**src/rtl/hazard_stall_unit.sv**
```systemverilog
`default_nettype none
// ============================================================================
//  Module   : hazard_stall_unit
//  Brief    : Stall/flush control for the 5-stage pipeline (load-use, ID
//             register branches, cache misses) plus I/D fill port arbitration.
//             Optional perf counters enabled with macro HAZ_PERF_CNT_EN.
//  Revision : 1.0 - initial release
// ============================================================================
module hazard_stall_unit #(
    parameter int REG_W = 4,
    parameter int CNT_W = 16
) (
    input  logic             clk,
    input  logic             rst_n,
    input  logic [REG_W-1:0] IF_ID_RegRs,
    input  logic [REG_W-1:0] IF_ID_RegRt,
    input  logic             IF_ID_UsesRt,
    input  logic             IF_ID_BranchReg,
    input  logic [REG_W-1:0] ID_EX_RegWd,
    input  logic             ID_EX_RegWrite,
    input  logic             ID_EX_MemRead,
    input  logic [REG_W-1:0] EX_MEM_RegWd,
    input  logic             EX_MEM_MemRead,
    input  logic             BranchTaken,
    input  logic             imiss,
    input  logic             dmiss,
    output logic             PC_Write,
    output logic             IF_ID_Write,
    output logic             IF_ID_Flush,
    output logic             ID_EX_Flush,
    output logic             Pipe_Hold,
    output logic             MEM_WB_Flush,
    output logic             MemGrantI,
    output logic             MemGrantD
`ifdef HAZ_PERF_CNT_EN
    ,
    output logic [CNT_W-1:0] PerfDStall,
    output logic [CNT_W-1:0] PerfIStall,
    output logic [CNT_W-1:0] PerfHzStall
`endif
);

    localparam logic [1:0] c_S_RUN    = 2'd0;
    localparam logic [1:0] c_S_D_FILL = 2'd1;
    localparam logic [1:0] c_S_I_FILL = 2'd2;

    logic [1:0] r_state;
    logic [1:0] w_stateNext;

    logic w_exWdNz;
    logic w_memWdNz;
    logic w_ldUse;
    logic w_brEx;
    logic w_brMem;
    logic w_hz;

    // Destination R0 is hardwired zero, so it can never carry a hazard.
    assign w_exWdNz  = (ID_EX_RegWd  != '0);
    assign w_memWdNz = (EX_MEM_RegWd != '0);

    assign w_ldUse = ID_EX_MemRead & w_exWdNz &
                     ((ID_EX_RegWd == IF_ID_RegRs) |
                      (IF_ID_UsesRt & (ID_EX_RegWd == IF_ID_RegRt)));
    assign w_brEx  = IF_ID_BranchReg & ID_EX_RegWrite & w_exWdNz &
                     (ID_EX_RegWd == IF_ID_RegRs);
    assign w_brMem = IF_ID_BranchReg & EX_MEM_MemRead & w_memWdNz &
                     (EX_MEM_RegWd == IF_ID_RegRs);
    assign w_hz    = w_ldUse | w_brEx | w_brMem;

    always_ff @(posedge clk) begin
        if (!rst_n) begin
            r_state <= c_S_RUN;
        end else begin
            r_state <= w_stateNext;
        end
    end

    // An I-fill in progress is never preempted; the D side waits its turn.
    always_comb begin
        w_stateNext = r_state;
        case (r_state)
            c_S_RUN: begin
                if (dmiss)      w_stateNext = c_S_D_FILL;
                else if (imiss) w_stateNext = c_S_I_FILL;
            end
            c_S_D_FILL: begin
                if (!dmiss) w_stateNext = imiss ? c_S_I_FILL : c_S_RUN;
            end
            c_S_I_FILL: begin
                if (!imiss) w_stateNext = dmiss ? c_S_D_FILL : c_S_RUN;
            end
            default: w_stateNext = c_S_RUN;
        endcase
    end

    always_comb begin
        PC_Write     = 1'b1;
        IF_ID_Write  = 1'b1;
        IF_ID_Flush  = 1'b0;
        ID_EX_Flush  = 1'b0;
        Pipe_Hold    = 1'b0;
        MEM_WB_Flush = 1'b0;
        MemGrantI    = 1'b0;
        MemGrantD    = 1'b0;
        if (rst_n) begin
            MemGrantD = (r_state == c_S_D_FILL) & dmiss;
            MemGrantI = (r_state == c_S_I_FILL) & imiss;
            if (dmiss) begin
                Pipe_Hold    = 1'b1;
                MEM_WB_Flush = 1'b1;
                PC_Write     = 1'b0;
                IF_ID_Write  = 1'b0;
            end else if (imiss) begin
                // Fetch bubble only; older instructions keep draining.
                PC_Write    = 1'b0;
                IF_ID_Flush = 1'b1;
            end else if (w_hz) begin
                PC_Write    = 1'b0;
                IF_ID_Write = 1'b0;
                ID_EX_Flush = 1'b1;
            end else if (BranchTaken) begin
                IF_ID_Flush = 1'b1;
            end
        end
    end

`ifdef HAZ_PERF_CNT_EN
    logic w_dStall;
    logic w_iStall;
    logic w_hzStall;

    assign w_dStall  = Pipe_Hold;
    assign w_iStall  = rst_n & imiss & ~dmiss;
    assign w_hzStall = rst_n & w_hz & ~imiss & ~dmiss;

    always_ff @(posedge clk) begin
        if (!rst_n) begin
            PerfDStall  <= '0;
            PerfIStall  <= '0;
            PerfHzStall <= '0;
        end else begin
            if (w_dStall  && !(&PerfDStall))  PerfDStall  <= PerfDStall  + 1'b1;
            if (w_iStall  && !(&PerfIStall))  PerfIStall  <= PerfIStall  + 1'b1;
            if (w_hzStall && !(&PerfHzStall)) PerfHzStall <= PerfHzStall + 1'b1;
        end
    end
`endif

endmodule
`default_nettype wire
```
**config.mk**
```make
export PLATFORM = asap7
export DESIGN_NAME = hazard_stall_unit
export DESIGN_NICKNAME = d
export VERILOG_FILES = /design/src/rtl/hazard_stall_unit.sv
export SDC_FILE = /design/constraint.sdc
export NUM_CORES = 1
export LEC_CHECK = 0
export ABC_AREA = 1
export BUFFER_PORTS_ARGS = -buffer_cell BUFx2_ASAP7_75t_R
export CAP_MARGIN = 20
export CORE_AREA = 0.5 0.5 4.6 4.8
export CORNER = TC
export DETAILED_ROUTE_END_ITERATION = 10
export DIE_AREA = 0 0 5.1 5.3
export HOLD_SLACK_MARGIN = 10.0
export PLACE_DENSITY = 0.76
export SETUP_SLACK_MARGIN = 10.0
export SYNTH_ARGS = -nofsm -noshare
export SYNTH_HDL_FRONTEND = slang
export SYNTH_SLANG_ARGS = --single-unit
```
**constraint.sdc**
```tcl
# times in ps, capacitances in fF
create_clock -name clk -period 350 [get_ports clk]
set_input_delay 0 -clock clk [delete_from_list [all_inputs] [get_ports clk]]
set_output_delay 0 -clock clk [all_outputs]
set_load 2 [all_outputs]
```
# == Yosys cells after proc, flatten, opt, wreduce, memory -nomap -nowiden ==
# Cells that the tools add are included.
# totals
register_bits,2
latch_bits,0
ram_bits,0
mem_bits_ro,0
out_inout_bits,8
word_cells,54
memories,0
# classes
add_sub_neg,0
mul,0
div_mod_pow,0
n_lt_le_gt_ge,0
eq_ne,8
shift,0
n_mux,27
n_bitwise,14
reduce_logical,4
# ops
operator,n
two-way mux 1 bit,21
== test 4 bit,3
AND 1 bit,11
two-way mux 2 bit,5
nonzero test 4 bit,2
one-hot mux 2 bit (3 select lines),1
!= test 2 bit (second input constant),2
!= test 3 bit (second input constant),1
bitwise OR 1 bit,3
AND reduction 3 bit,1
== test 2 x 1 -> 1 bit (second input constant),1
== test 2 bit (second input constant),1
logical NOT 2 bit,1

# == Depth between registers and ports, before layout ==
# Gate-level depths: netlist of run 1.
# depth
depth_word,10
depth_mapped,6
depth_no_buf,6

# == Least setup slack after synthesis of run 1 ==
# No wires, ideal clock.
# synth_timing
kind,reg2reg
from,register r_state[1]
to,register r_state[1]
setup_time_ps,20.4
t_arrival_ps,116.0
t_required_ps,329.6
path_slack_ps,213.6
stages_incl_launch_ff,4
n_path_buf,0
path_cell_list,DFFHQNx1 -> INVx1 -> AND3x1 -> AO32x1
# synth_between
elab_chain_cells,3
elab_cells_between_ends,8
# synth_rtl
element,line_no,text
start: declaration,47,logic [1:0] r_state;
start signal: assignment,72,r_state <= c_S_RUN;
start signal: assignment,74,r_state <= w_stateNext;
== test 2 x 1 -> 1 bit (tied with other cells),81,case (r_state)
!= test 2 bit (no line) / != test 3 bit (equally long branches),--,
AND reduction 3 bit (no line),--,
# Several ways; a longest one is shown, not always the timed one.
# A chain may end at the register's enable or synchronous reset.

# == Worst setup path in the final report of run 1 ==
# layout_timing
from,register r_state[1]
to,output port MemGrantI
# layout_between
elab_chain_cells,3
# layout_rtl
element,line_no,text
== test 2 bit,107,MemGrantI = (r_state == c_S_I_FILL) & imiss;
AND 1 bit,107,
two-way mux 1 bit,105,if (rst_n) begin
end: declaration,33,"output logic MemGrantI,"
# Every way passes these cells.

==> results of run 1 <==
-- final cells by class --
cell class	instances	area [um^2]	share of cell area [%]
Tap cell	30	0.875	8.80
Multi-Input combinational cell	46	5.54	55.7
Clock buffer	3	0.219	2.20
Inverter	4	0.175	1.76
Sequential cell	2	0.583	5.87
Timing Repair Buffer	35	2.55	25.7
-- worst paths after layout --
kind	end	slack (ps)	depth (start not counted)
setup reg to reg	r_state[1]	199	4
setup / recovery	MemGrantI	180	4
hold reg to reg	r_state[0]	71	1
hold / removal	r_state[0]	15	3
-- report_power, final --
group           total (W)  switching, W  internal [W]  leakage (nW)
clock network   0.0000120    0.00000342    0.00000853         0.205
logic           0.0000224     0.0000107     0.0000117          6.96
registers      0.00000757   0.000000283    0.00000729         0.452
-- through the flow --
stage               total power (W)  hold WS [ps]  std cells  setup WS, ps
floorplan                 0.0000206          6.63         54           214
global placement          0.0000298          31.6        115           190
detailed placement        0.0000299          31.1        115           188
CTS                       0.0000422          14.7        120           180
global route              0.0000439          15.8        120           173
finish                    0.0000419          14.5        120           180
-- metal layers --
layer / vias to the layer above / share of wire [%]
M7: - / 0
M6: 0 / 0
M5: 0 / 7.3
M4: 16 / 11
M3: 38 / 51
M2: 255 / 29
M1: 235 / -
-- synth_stat cells, drive strengths merged --
library cell   n  share of area, %
XNOR2         10                27
NOR2           8                11
NAND2          6               8.1
AND2           5               8.6
INV            4               2.7
AOI21          3               5.4
OAI21          3               5.4
AND3           2               2.7
BUF            2               2.3
DFFHQN         2               9.0
OA21           2               3.2
OR3            2               2.7
AO21           1               1.4
AO31           1               3.6
AO32           1               1.8
NOR3           1               2.5
XOR2           1               2.5
-- cells in the final DEF (no fill, tap or decap) --
master     n
AND3x1     2
AND2x2     3
AOI21x1    3
NAND2x1    6
BUFx2     38
DFFHQNx1   2
AND2x4     2
XOR2x2     1
AO21x1     1
OR3x1      2
NOR3x1     1
XNOR2x1   10
INVx1      4
AO31x2     1
OA21x2     2
NOR2x1     8
OAI21x1    3
AO32x1     1
-- cells by family (layout without fill, tap and decap cells) --
kind of cell,after synthesis,in the layout
simple gates,24,24
compound gates,11,11
xor+xnor,11,11
buf+inv,6,42
flops,2,2
-- tightest hold or removal path, delay by kind of cell --
kind,cells,cell delay (ps)
buffers and inverters,1,21
AO/OA/AOI/OAI,1,23
AND/OR/NAND/NOR,1,13
-- timing repair --
| action | 4_1_cts | 5_1_grt |
|---|---|---|
| hold endpoints to repair | 1 | 0 |
| gates resized for setup | 0 | 0 |
| hold buffers | 2 | 0 |
| setup buffers | 0 | 0 |
==> results.py, run 1 <==
metrics = {
    "synth": {
        "synth_cell_types": 18,
        "synth_compound_area_share_pct": 20.8,
        "syn_area_per_cell_um2": 0.119,
        "syn-cell-area_um2": 6.44,
        "yosysSeqAreaShare_pct": 9.05,
        "synth_adder_area_share_pct": 0,
        "synth-seq-cells": 2,
        "yosysWarnings": 1,
        "synth_comb_area_leader": "simple AND/OR/NAND/NOR gates",
        "synthCells": 54,
        "synthesis.nets": 80,
        "synth_xor_area_share_pct": 29.6,
        "synthSimpleGateAreaFrac_pct": 35.5,
    },
    "min_path": {
        "hold_class": "in2reg",
        "hp-start": "imiss",
    },
    "sta": {
        "rsz0062_at_grt": "no",
        "drv_slew": 0,
        "setup_viol": 0,
        "tightest_slew_ps": 37.1,
        "fin_setup_tns_ps": 0,
        "timing.fmax_ghz": 5.89,
        "finalCritPeriodShare_pct": 48.5,
        "hold_violations": 0,
        "min_period_ps": 170,
        "relSlewSlack_pct": 88.4,
        "skew_ps": 0.872,
    },
    "layout": {
        "regMostFlops": "r_state",
        "fillCellCount": 102,
        "final_net_count": 118,
        "fin_util_pct": 60.6,
        "area_growth_pct": 54.3,
        "final_cell_area_um2": 9.94,
        "largest_reg_flops": 2,
        "reg_top3": "r_state: 2 flops",
        "antennaDiodeCount": 0,
        "drive_gt1_share_pct": 52.2,
    },
    "clock_tree": {
        "clkSlewWorstSetupHoldPaths_ps": 7,
        "cts-root-buf": "BUFx2",
        "htreeDepth": 1,
        "clk_path_buf_depth": 2,
        "cts_sinks": 2,
        "cts_buffers": 3,
        "cts_tree": "done",
        "clk_latency_ps": 32,
    },
    "setup_path": {
        "cp-startpoint": "r_state[1]",
        "timing.rr.start": "r_state[1]",
        "cp_top_family": "flip-flops",
        "arrival_ps": 170,
        "critPathKind": "reg2out",
        "required_ps": 350,
        "critPathBufInv": 2,
        "path_cells": "INVx1 -> AND3x1 -> AND2x2 -> BUFx2",
        "slowest_delay_ps": 57,
        "cp_slowest_cell": "DFFHQNx1",
        "critPathLaunchType": "flop",
        "end_kind": "primary output",
        "cp_max_fo": 4,
    },
    "placed_design": {
        "post_dp_cell_area_um2": 9.58,
        "hpwl_um": 107,
        "port_buffers": 33,
        "place.gp.congestion": 0.489,
    },
    "floorplanning": {
        "die-area_um2": 27.0,
        "design.core.area_um2": 16.4,
        "ioPinCount": 34,
        "die_w_um": 5.10,
        "die_h_um": 5.30,
        "row_count": 15,
        "start_util_pct": 39.3,
    },
    "power_and_ir_drop": {
        "cellLeakagePower_nw": 7.62,
        "ir_worst_vdd_mv": 1.86,
        "power_density_mw_per_mm2": 4220,
    },
    "detailed_routing": {
        "wl_per_cell_um": 0.917,
        "vias": 544,
        "wl_m3_um": 56,
        "drcViolationCount": 0,
        "finalWirelength_um": 110,
        "wl_m4_um": 12,
        "antenna_left": 0,
        "via_per_inst": 4.53,
        "m2_length_um": 32,
        "dr.pass1.iters": 2,
        "drt_first_iter_violations": 3,
    },
    "global_route": {
        "grt_pass1_wl_um": 208,
        "grtUsageTotal_pct": 6.10,
        "busiest_layer": "M2",
        "use_m3_pct": 12.5,
        "use_m2_pct": 13.1,
        "grt_pass1_vias": 627,
        "grt_max_degree": 7,
        "grt_overflow": 0,
        "grt_use_m4_pct": 0.885,
    },
    "flow_run": {
        "maxCapViolCount": 0,
    },
    "status": {
        "status": "complete, no violations",
    },
}
No activity file was read; power rests on OpenSTA's default activity.
==> run 2: changes to the inputs <==
- ABC_AREA: 1 -> 0
- clock period: 350 -> 170 ps (I/O delays scaled with it)
==> results.py, run 2 <==
metrics = {
    "layout": {
        "largest_reg_flops": 2,
        "drive_gt1_share_pct": 68.9,
        "antennaDiodeCount": 0,
        "final_common_cell": "BUFx2",
        "area_growth_pct": 81.4,
        "reg_top3": "r_state: 2 flops",
        "final_cell_mix": "BUFx2 (24), BUFx3 (18), NAND2x1 (7), INVx1 (6), XNOR2x2 (6)",
        "final_net_count": 131,
        "regMostFlops": "r_state",
        "final_cell_area_um2": 11.8,
        "multi_input_area_um2": 5.50,
        "register_area_um2": 0.583,
        "fillCellCount": 84,
    },
    "sta": {
        "finalCritPeriodShare_pct": 99.9,
        "setup_viol": 0,
        "fin_ws_ps": 0.114,
        "drv_slew": 0,
        "hold_violations": 0,
        "skew_ps": 1.02,
        "timing.fmax_ghz": 5.89,
        "tightest_slew_ps": 33.0,
        "relSlewSlack_pct": 89.7,
        "rsz0062_at_grt": "yes",
        "min_period_ps": 170,
    },
    "detailed_routing": {
        "dr.pass1.iters": 2,
        "wl_m3_um": 74,
        "drcViolationCount": 0,
        "via_per_inst": 5.38,
        "antenna_left": 0,
        "finalWirelength_um": 148,
        "wl_per_cell_um": 1.11,
        "wl_m4_um": 10,
        "drt_first_iter_violations": 3,
        "vias": 715,
        "m2_length_um": 51,
    },
    "setup_path": {
        "arrival_ps": 170,
        "slowest_delay_ps": 53,
        "timing.rr.end": "r_state[1]",
        "required_ps": 170,
        "timing.rr.start": "r_state[1]",
        "critPathLaunchType": "input pin",
        "regToRegSetupSlack_ps": 31,
        "end_kind": "primary output",
        "rr_worst_depth": 3,
        "critPathKind": "in2out",
        "path_cells": "BUFx12f -> OR2x2 -> AO221x1 -> OR4x2 -> AO32x1 -> BUFx3",
        "cp_slowest_cell": "OR4x2",
        "cp_max_fo": 4,
    },
    "synth": {
        "synthTopCellsByCount": "INVx1 (9), NAND2x1 (8), XNOR2x2 (6)",
        "synth-seq-cells": 2,
        "yosysSeqAreaShare_pct": 8.99,
        "ys.flop_type": "DFFHQNx1",
        "yosysWarnings": 1,
        "synthesis.nets": 83,
        "yosys.area.top_type": "XNOR2x2",
        "yosysMostFrequentCell": "INVx1",
        "ys_top_cells_by_area": "XNOR2x2 (15%), NAND2x1 (11%), DFFHQNx1 (9.0%), AO31x2 (7.2%), OA31x2 (6.7%)",
        "async_flop_share_pct": 0,
        "syn_area_per_cell_um2": 0.114,
        "synth.top_cell.area_share_pct": 14.8,
        "synth_cell_types": 22,
        "synthCells": 57,
        "syn-cell-area_um2": 6.49,
    },
    "power_and_ir_drop": {
        "finalPower_w": 0.0000985,
        "power_density_mw_per_mm2": 8370,
        "cellLeakagePower_nw": 10.4,
        "ir_worst_vdd_mv": 2.20,
    },
    "floorplanning": {
        "start_util_pct": 39.6,
        "row_count": 15,
        "die-area_um2": 27.0,
        "design.core.area_um2": 16.4,
        "ioPinCount": 34,
        "die_h_um": 5.30,
        "die_w_um": 5.10,
    },
    "placed_design": {
        "pre_cts_slack_ps": -10.4,
        "place.gp.congestion": 0.472,
        "post_dp_cell_area_um2": 10.3,
        "port_buffers": 33,
        "hpwl_um": 122,
    },
    "clock_tree": {
        "clk_latency_ps": 33,
        "cts_sinks": 2,
        "cts_buffers": 3,
        "cts-root-buf": "BUFx2",
        "htreeDepth": 1,
        "clkSlewWorstSetupHoldPaths_ps": 8,
        "clk_path_buf_depth": 2,
        "cts_tree": "done",
    },
    "global_route": {
        "grt_overflow": 0,
        "grt_pass1_vias": 792,
        "grt_max_degree": 8,
        "grtUsageTotal_pct": 7.89,
        "grt_pass1_wl_um": 268,
    },
    "flow_run": {
        "maxCapViolCount": 0,
    },
    "status": {
        "status": "complete, no violations",
    },
    "min_path": {
        "hold_end": "r_state[1]",
        "hold_class": "in2reg",
        "whs_path_depth": 3,
        "hp-start": "rst_n",
    },
}
-- run 2: kinds of logic (layout without fill, tap and decap cells) --
kind of cell | after synthesis | count (layout) | synth area share (%)
flops | 2 | 2 | 8.99
simple gates | 23 | 23 | 32.1
xor+xnor | 6 | 6 | 14.8
buf+inv | 10 | 56 | 7.19
compound gates | 16 | 16 | 36.9
-- run 2: area by class of cell --
type | count | share of cell area [%]
clock buffers | 3 | 1.86
multi-input cells | 45 | 46.7
repair buffers | 44 | 35.3
flip-flops and latches | 2 | 4.96
well taps | 30 | 7.43
inverters | 9 | 3.72
-- run 2: per-layer routing --
metal  vias to the layer above  share of wire, %  GRT usage [%]
M7                           -                 0              0
M2                         355                34           16.4
M4                          21               6.8          0.708
M1                         297                 -              -
M6                           0                 0              0
M3                          42                50           16.9
M5                           0               7.4           3.83
-- run 2: through the flow --
| step | utilization [%] | setup TNS (ps) | std cells | hold slack, ps |
|---|---|---|---|---|
| after global placement | 62.8 | -17.6 | 126 | 39.7 |
| after global routing | 71.7 | -7.76 | 133 | 15.1 |
| final | 71.7 | 0 | 133 | 14.7 |
| after floorplan | - | 0 | 57 | 13.9 |
| after detailed placement | 62.8 | -17.6 | 126 | 40.3 |
| after CTS | 71.0 | -1.71 | 132 | 14.3 |
-- run 2: worst max path at each step --
stage,from,endpoint,slack (ps),cells after the start
after floorplan,r_state[1],r_state[1],21,3
after global placement,ID_EX_RegWd[3],IF_ID_Flush,-10,6
after detailed placement,ID_EX_RegWd[3],IF_ID_Flush,-10,6
after CTS,IF_ID_RegRt[3],IF_ID_Flush,-2,6
after global routing,IF_ID_RegRt[3],ID_EX_Flush,-4,7
final,IF_ID_RegRt[3],IF_ID_Flush,0.1,6
-- run 2: critical path, delay by kind of cell --
kind	cells	cell delay [ps]
compound gates	2	61
buf+inv	2	33
simple gates	2	75
-- run 2: what timing repair did --
action                     4_1_cts  5_1_grt
setup buffers                    2        1
setup endpoints to repair        5        5
pin swaps                       12        6
hold endpoints to repair         1        0
resized for setup               26        2
hold buffers                     1        0
-- run 2: where the power goes --
| group | switching [W] | internal, W |
|---|---|---|
| registers | 0.000000564 | 0.0000150 |
| logic | 0.0000226 | 0.0000352 |
| clock network | 0.00000758 | 0.0000176 |
==> run 3: changes to the inputs <==
- clock period: 170 -> 190 ps (I/O delays scaled with it)
==> results.py, run 3 (same netlist as run 2, synthesis figures left out) <==
metrics = {
    "clock_tree": {
        "cts_sinks": 2,
        "cts-root-buf": "BUFx2",
        "cts_tree": "done",
        "htreeDepth": 1,
        "clkSlewWorstSetupHoldPaths_ps": 7,
        "cts_buffers": 3,
        "clk_path_buf_depth": 2,
        "clk_latency_ps": 33,
    },
    "power_and_ir_drop": {
        "power_density_mw_per_mm2": 7720,
        "cellLeakagePower_nw": 7.80,
        "ir_worst_vdd_mv": 2.21,
    },
    "floorplanning": {
        "start_util_pct": 39.6,
        "die_w_um": 5.10,
        "die_h_um": 5.30,
        "die-area_um2": 27.0,
        "ioPinCount": 34,
        "row_count": 15,
        "design.core.area_um2": 16.4,
    },
    "detailed_routing": {
        "dr.pass1.iters": 3,
        "drcViolationCount": 0,
        "wl_per_cell_um": 1.10,
        "m2_length_um": 44,
        "finalWirelength_um": 136,
        "wl_m3_um": 74,
        "vias": 658,
        "antenna_left": 0,
        "via_per_inst": 5.31,
        "drt_first_iter_violations": 11,
        "routed.top_layer": "M5",
        "wl_m4_um": 8,
    },
    "placed_design": {
        "post_dp_cell_area_um2": 9.70,
        "pre_cts_slack_ps": 7.21,
        "port_buffers": 33,
        "hpwl_um": 118,
        "place.gp.congestion": 0.472,
    },
    "layout": {
        "largest_reg_flops": 2,
        "regMostFlops": "r_state",
        "drive_gt1_share_pct": 62.8,
        "reg_top3": "r_state: 2 flops",
        "area_growth_pct": 56.2,
        "final_net_count": 122,
        "antennaDiodeCount": 0,
        "final_cell_mix": "BUFx2 (34), INVx1 (8), NAND2x1 (8), XNOR2x2 (6)",
        "final_common_cell": "BUFx2",
        "final_cell_area_um2": 10.1,
    },
    "setup_path": {
        "crit_top_cell": "BUFx3",
        "arrival_ps": 176,
        "cp_max_fo": 4,
        "required_ps": 190,
        "end_kind": "primary output",
        "critPathKind": "in2out",
        "critPathLaunchType": "input pin",
        "path_cells": "BUFx3 -> OR2x2 -> AO221x1 -> OR4x2 -> AO32x1 -> BUFx3",
        "slowest_delay_ps": 54,
        "cp_slowest_cell": "OR4x2",
    },
    "sta": {
        "fin_ws_ps": 14.4,
        "rsz0062_at_grt": "yes",
        "finalCritPeriodShare_pct": 92.4,
        "fin_setup_tns_ps": 0,
        "timing.fmax_ghz": 5.70,
        "min_period_ps": 176,
        "relSlewSlack_pct": 89.7,
        "drv_slew": 0,
        "hold_violations": 0,
        "tightest_slew_ps": 33.0,
        "skew_ps": 1.19,
        "setup_viol": 0,
    },
    "global_route": {
        "grt_max_degree": 8,
        "grt_pass1_vias": 742,
        "grtUsageTotal_pct": 6.73,
        "grt_overflow": 0,
        "grt_pass1_wl_um": 230,
    },
    "flow_run": {
        "maxCapViolCount": 0,
    },
    "status": {
        "status": "complete, no violations",
    },
    "min_path": {
        "hold_class": "in2reg",
    },
}
## run 3: routing by layer
metal | track usage, % | vias to the layer above
M6 | 0 | 0
M1 | - | 279
M5 | 2.83 | 0
M7 | 0 | -
M3 | 15.4 | 45
M2 | 13.2 | 311
M4 | 0.531 | 23
## run 3: layout make-up
| class | count | area, um^2 |
|---|---|---|
| inverter | 9 | 0.408 |
| clock buffer | 3 | 0.219 |
| fill | 102 | 6.27 |
| tap | 30 | 0.875 |
| sequential | 2 | 0.583 |
| multi-input combinational | 45 | 5.44 |
| timing repair buffer | 35 | 2.61 |
## run 3: repair_timing
action	CTS	global route
endpoints found under the setup margin	1	2
setup buffers	1	0
hold buffers	1	0
resized for setup	3	1
endpoints found under the hold margin	1	0
pin swaps	2	2
## run 3: critical path, delay by kind of cell
| kind | cells | cell delay (ps) |
|---|---|---|
| buffers and inverters | 2 | 37 |
| AO/OA/AOI/OAI | 2 | 61 |
| AND/OR/NAND/NOR | 2 | 77 |
## run 3: path summary, 6_finish.rpt
check	start	to	slack (ps)	depth (start not counted)
worst max-delay path	ID_EX_RegWd[3]	IF_ID_Flush	14	6
worst min-delay path	rst_n	r_state[1]	14	3
worst max register to register	r_state[1]	r_state[1]	44	3
worst min register to register	r_state[0]	r_state[1]	76	2
## run 3: where the power goes
part | leakage (nW) | internal (W) | switching, W
sequential | 0.452 | 0.0000134 | 0.000000527
combinational | 7.15 | 0.0000231 | 0.0000188
clock | 0.205 | 0.0000157 | 0.00000660
## run 3: metrics by stage
| step | instances | utilization, % | power [W] | hold WS (ps) |
|---|---|---|---|---|
| floorplan | 57 | - | 0.0000384 | 13.9 |
| global placement | 119 | 59.1 | 0.0000548 | 40.0 |
| detailed placement | 119 | 59.1 | 0.0000551 | 40.3 |
| CTS | 124 | 61.7 | 0.0000783 | 13.4 |
| global route | 124 | 61.8 | 0.0000812 | 15.8 |
| finish | 124 | 61.8 | 0.0000782 | 13.9 |
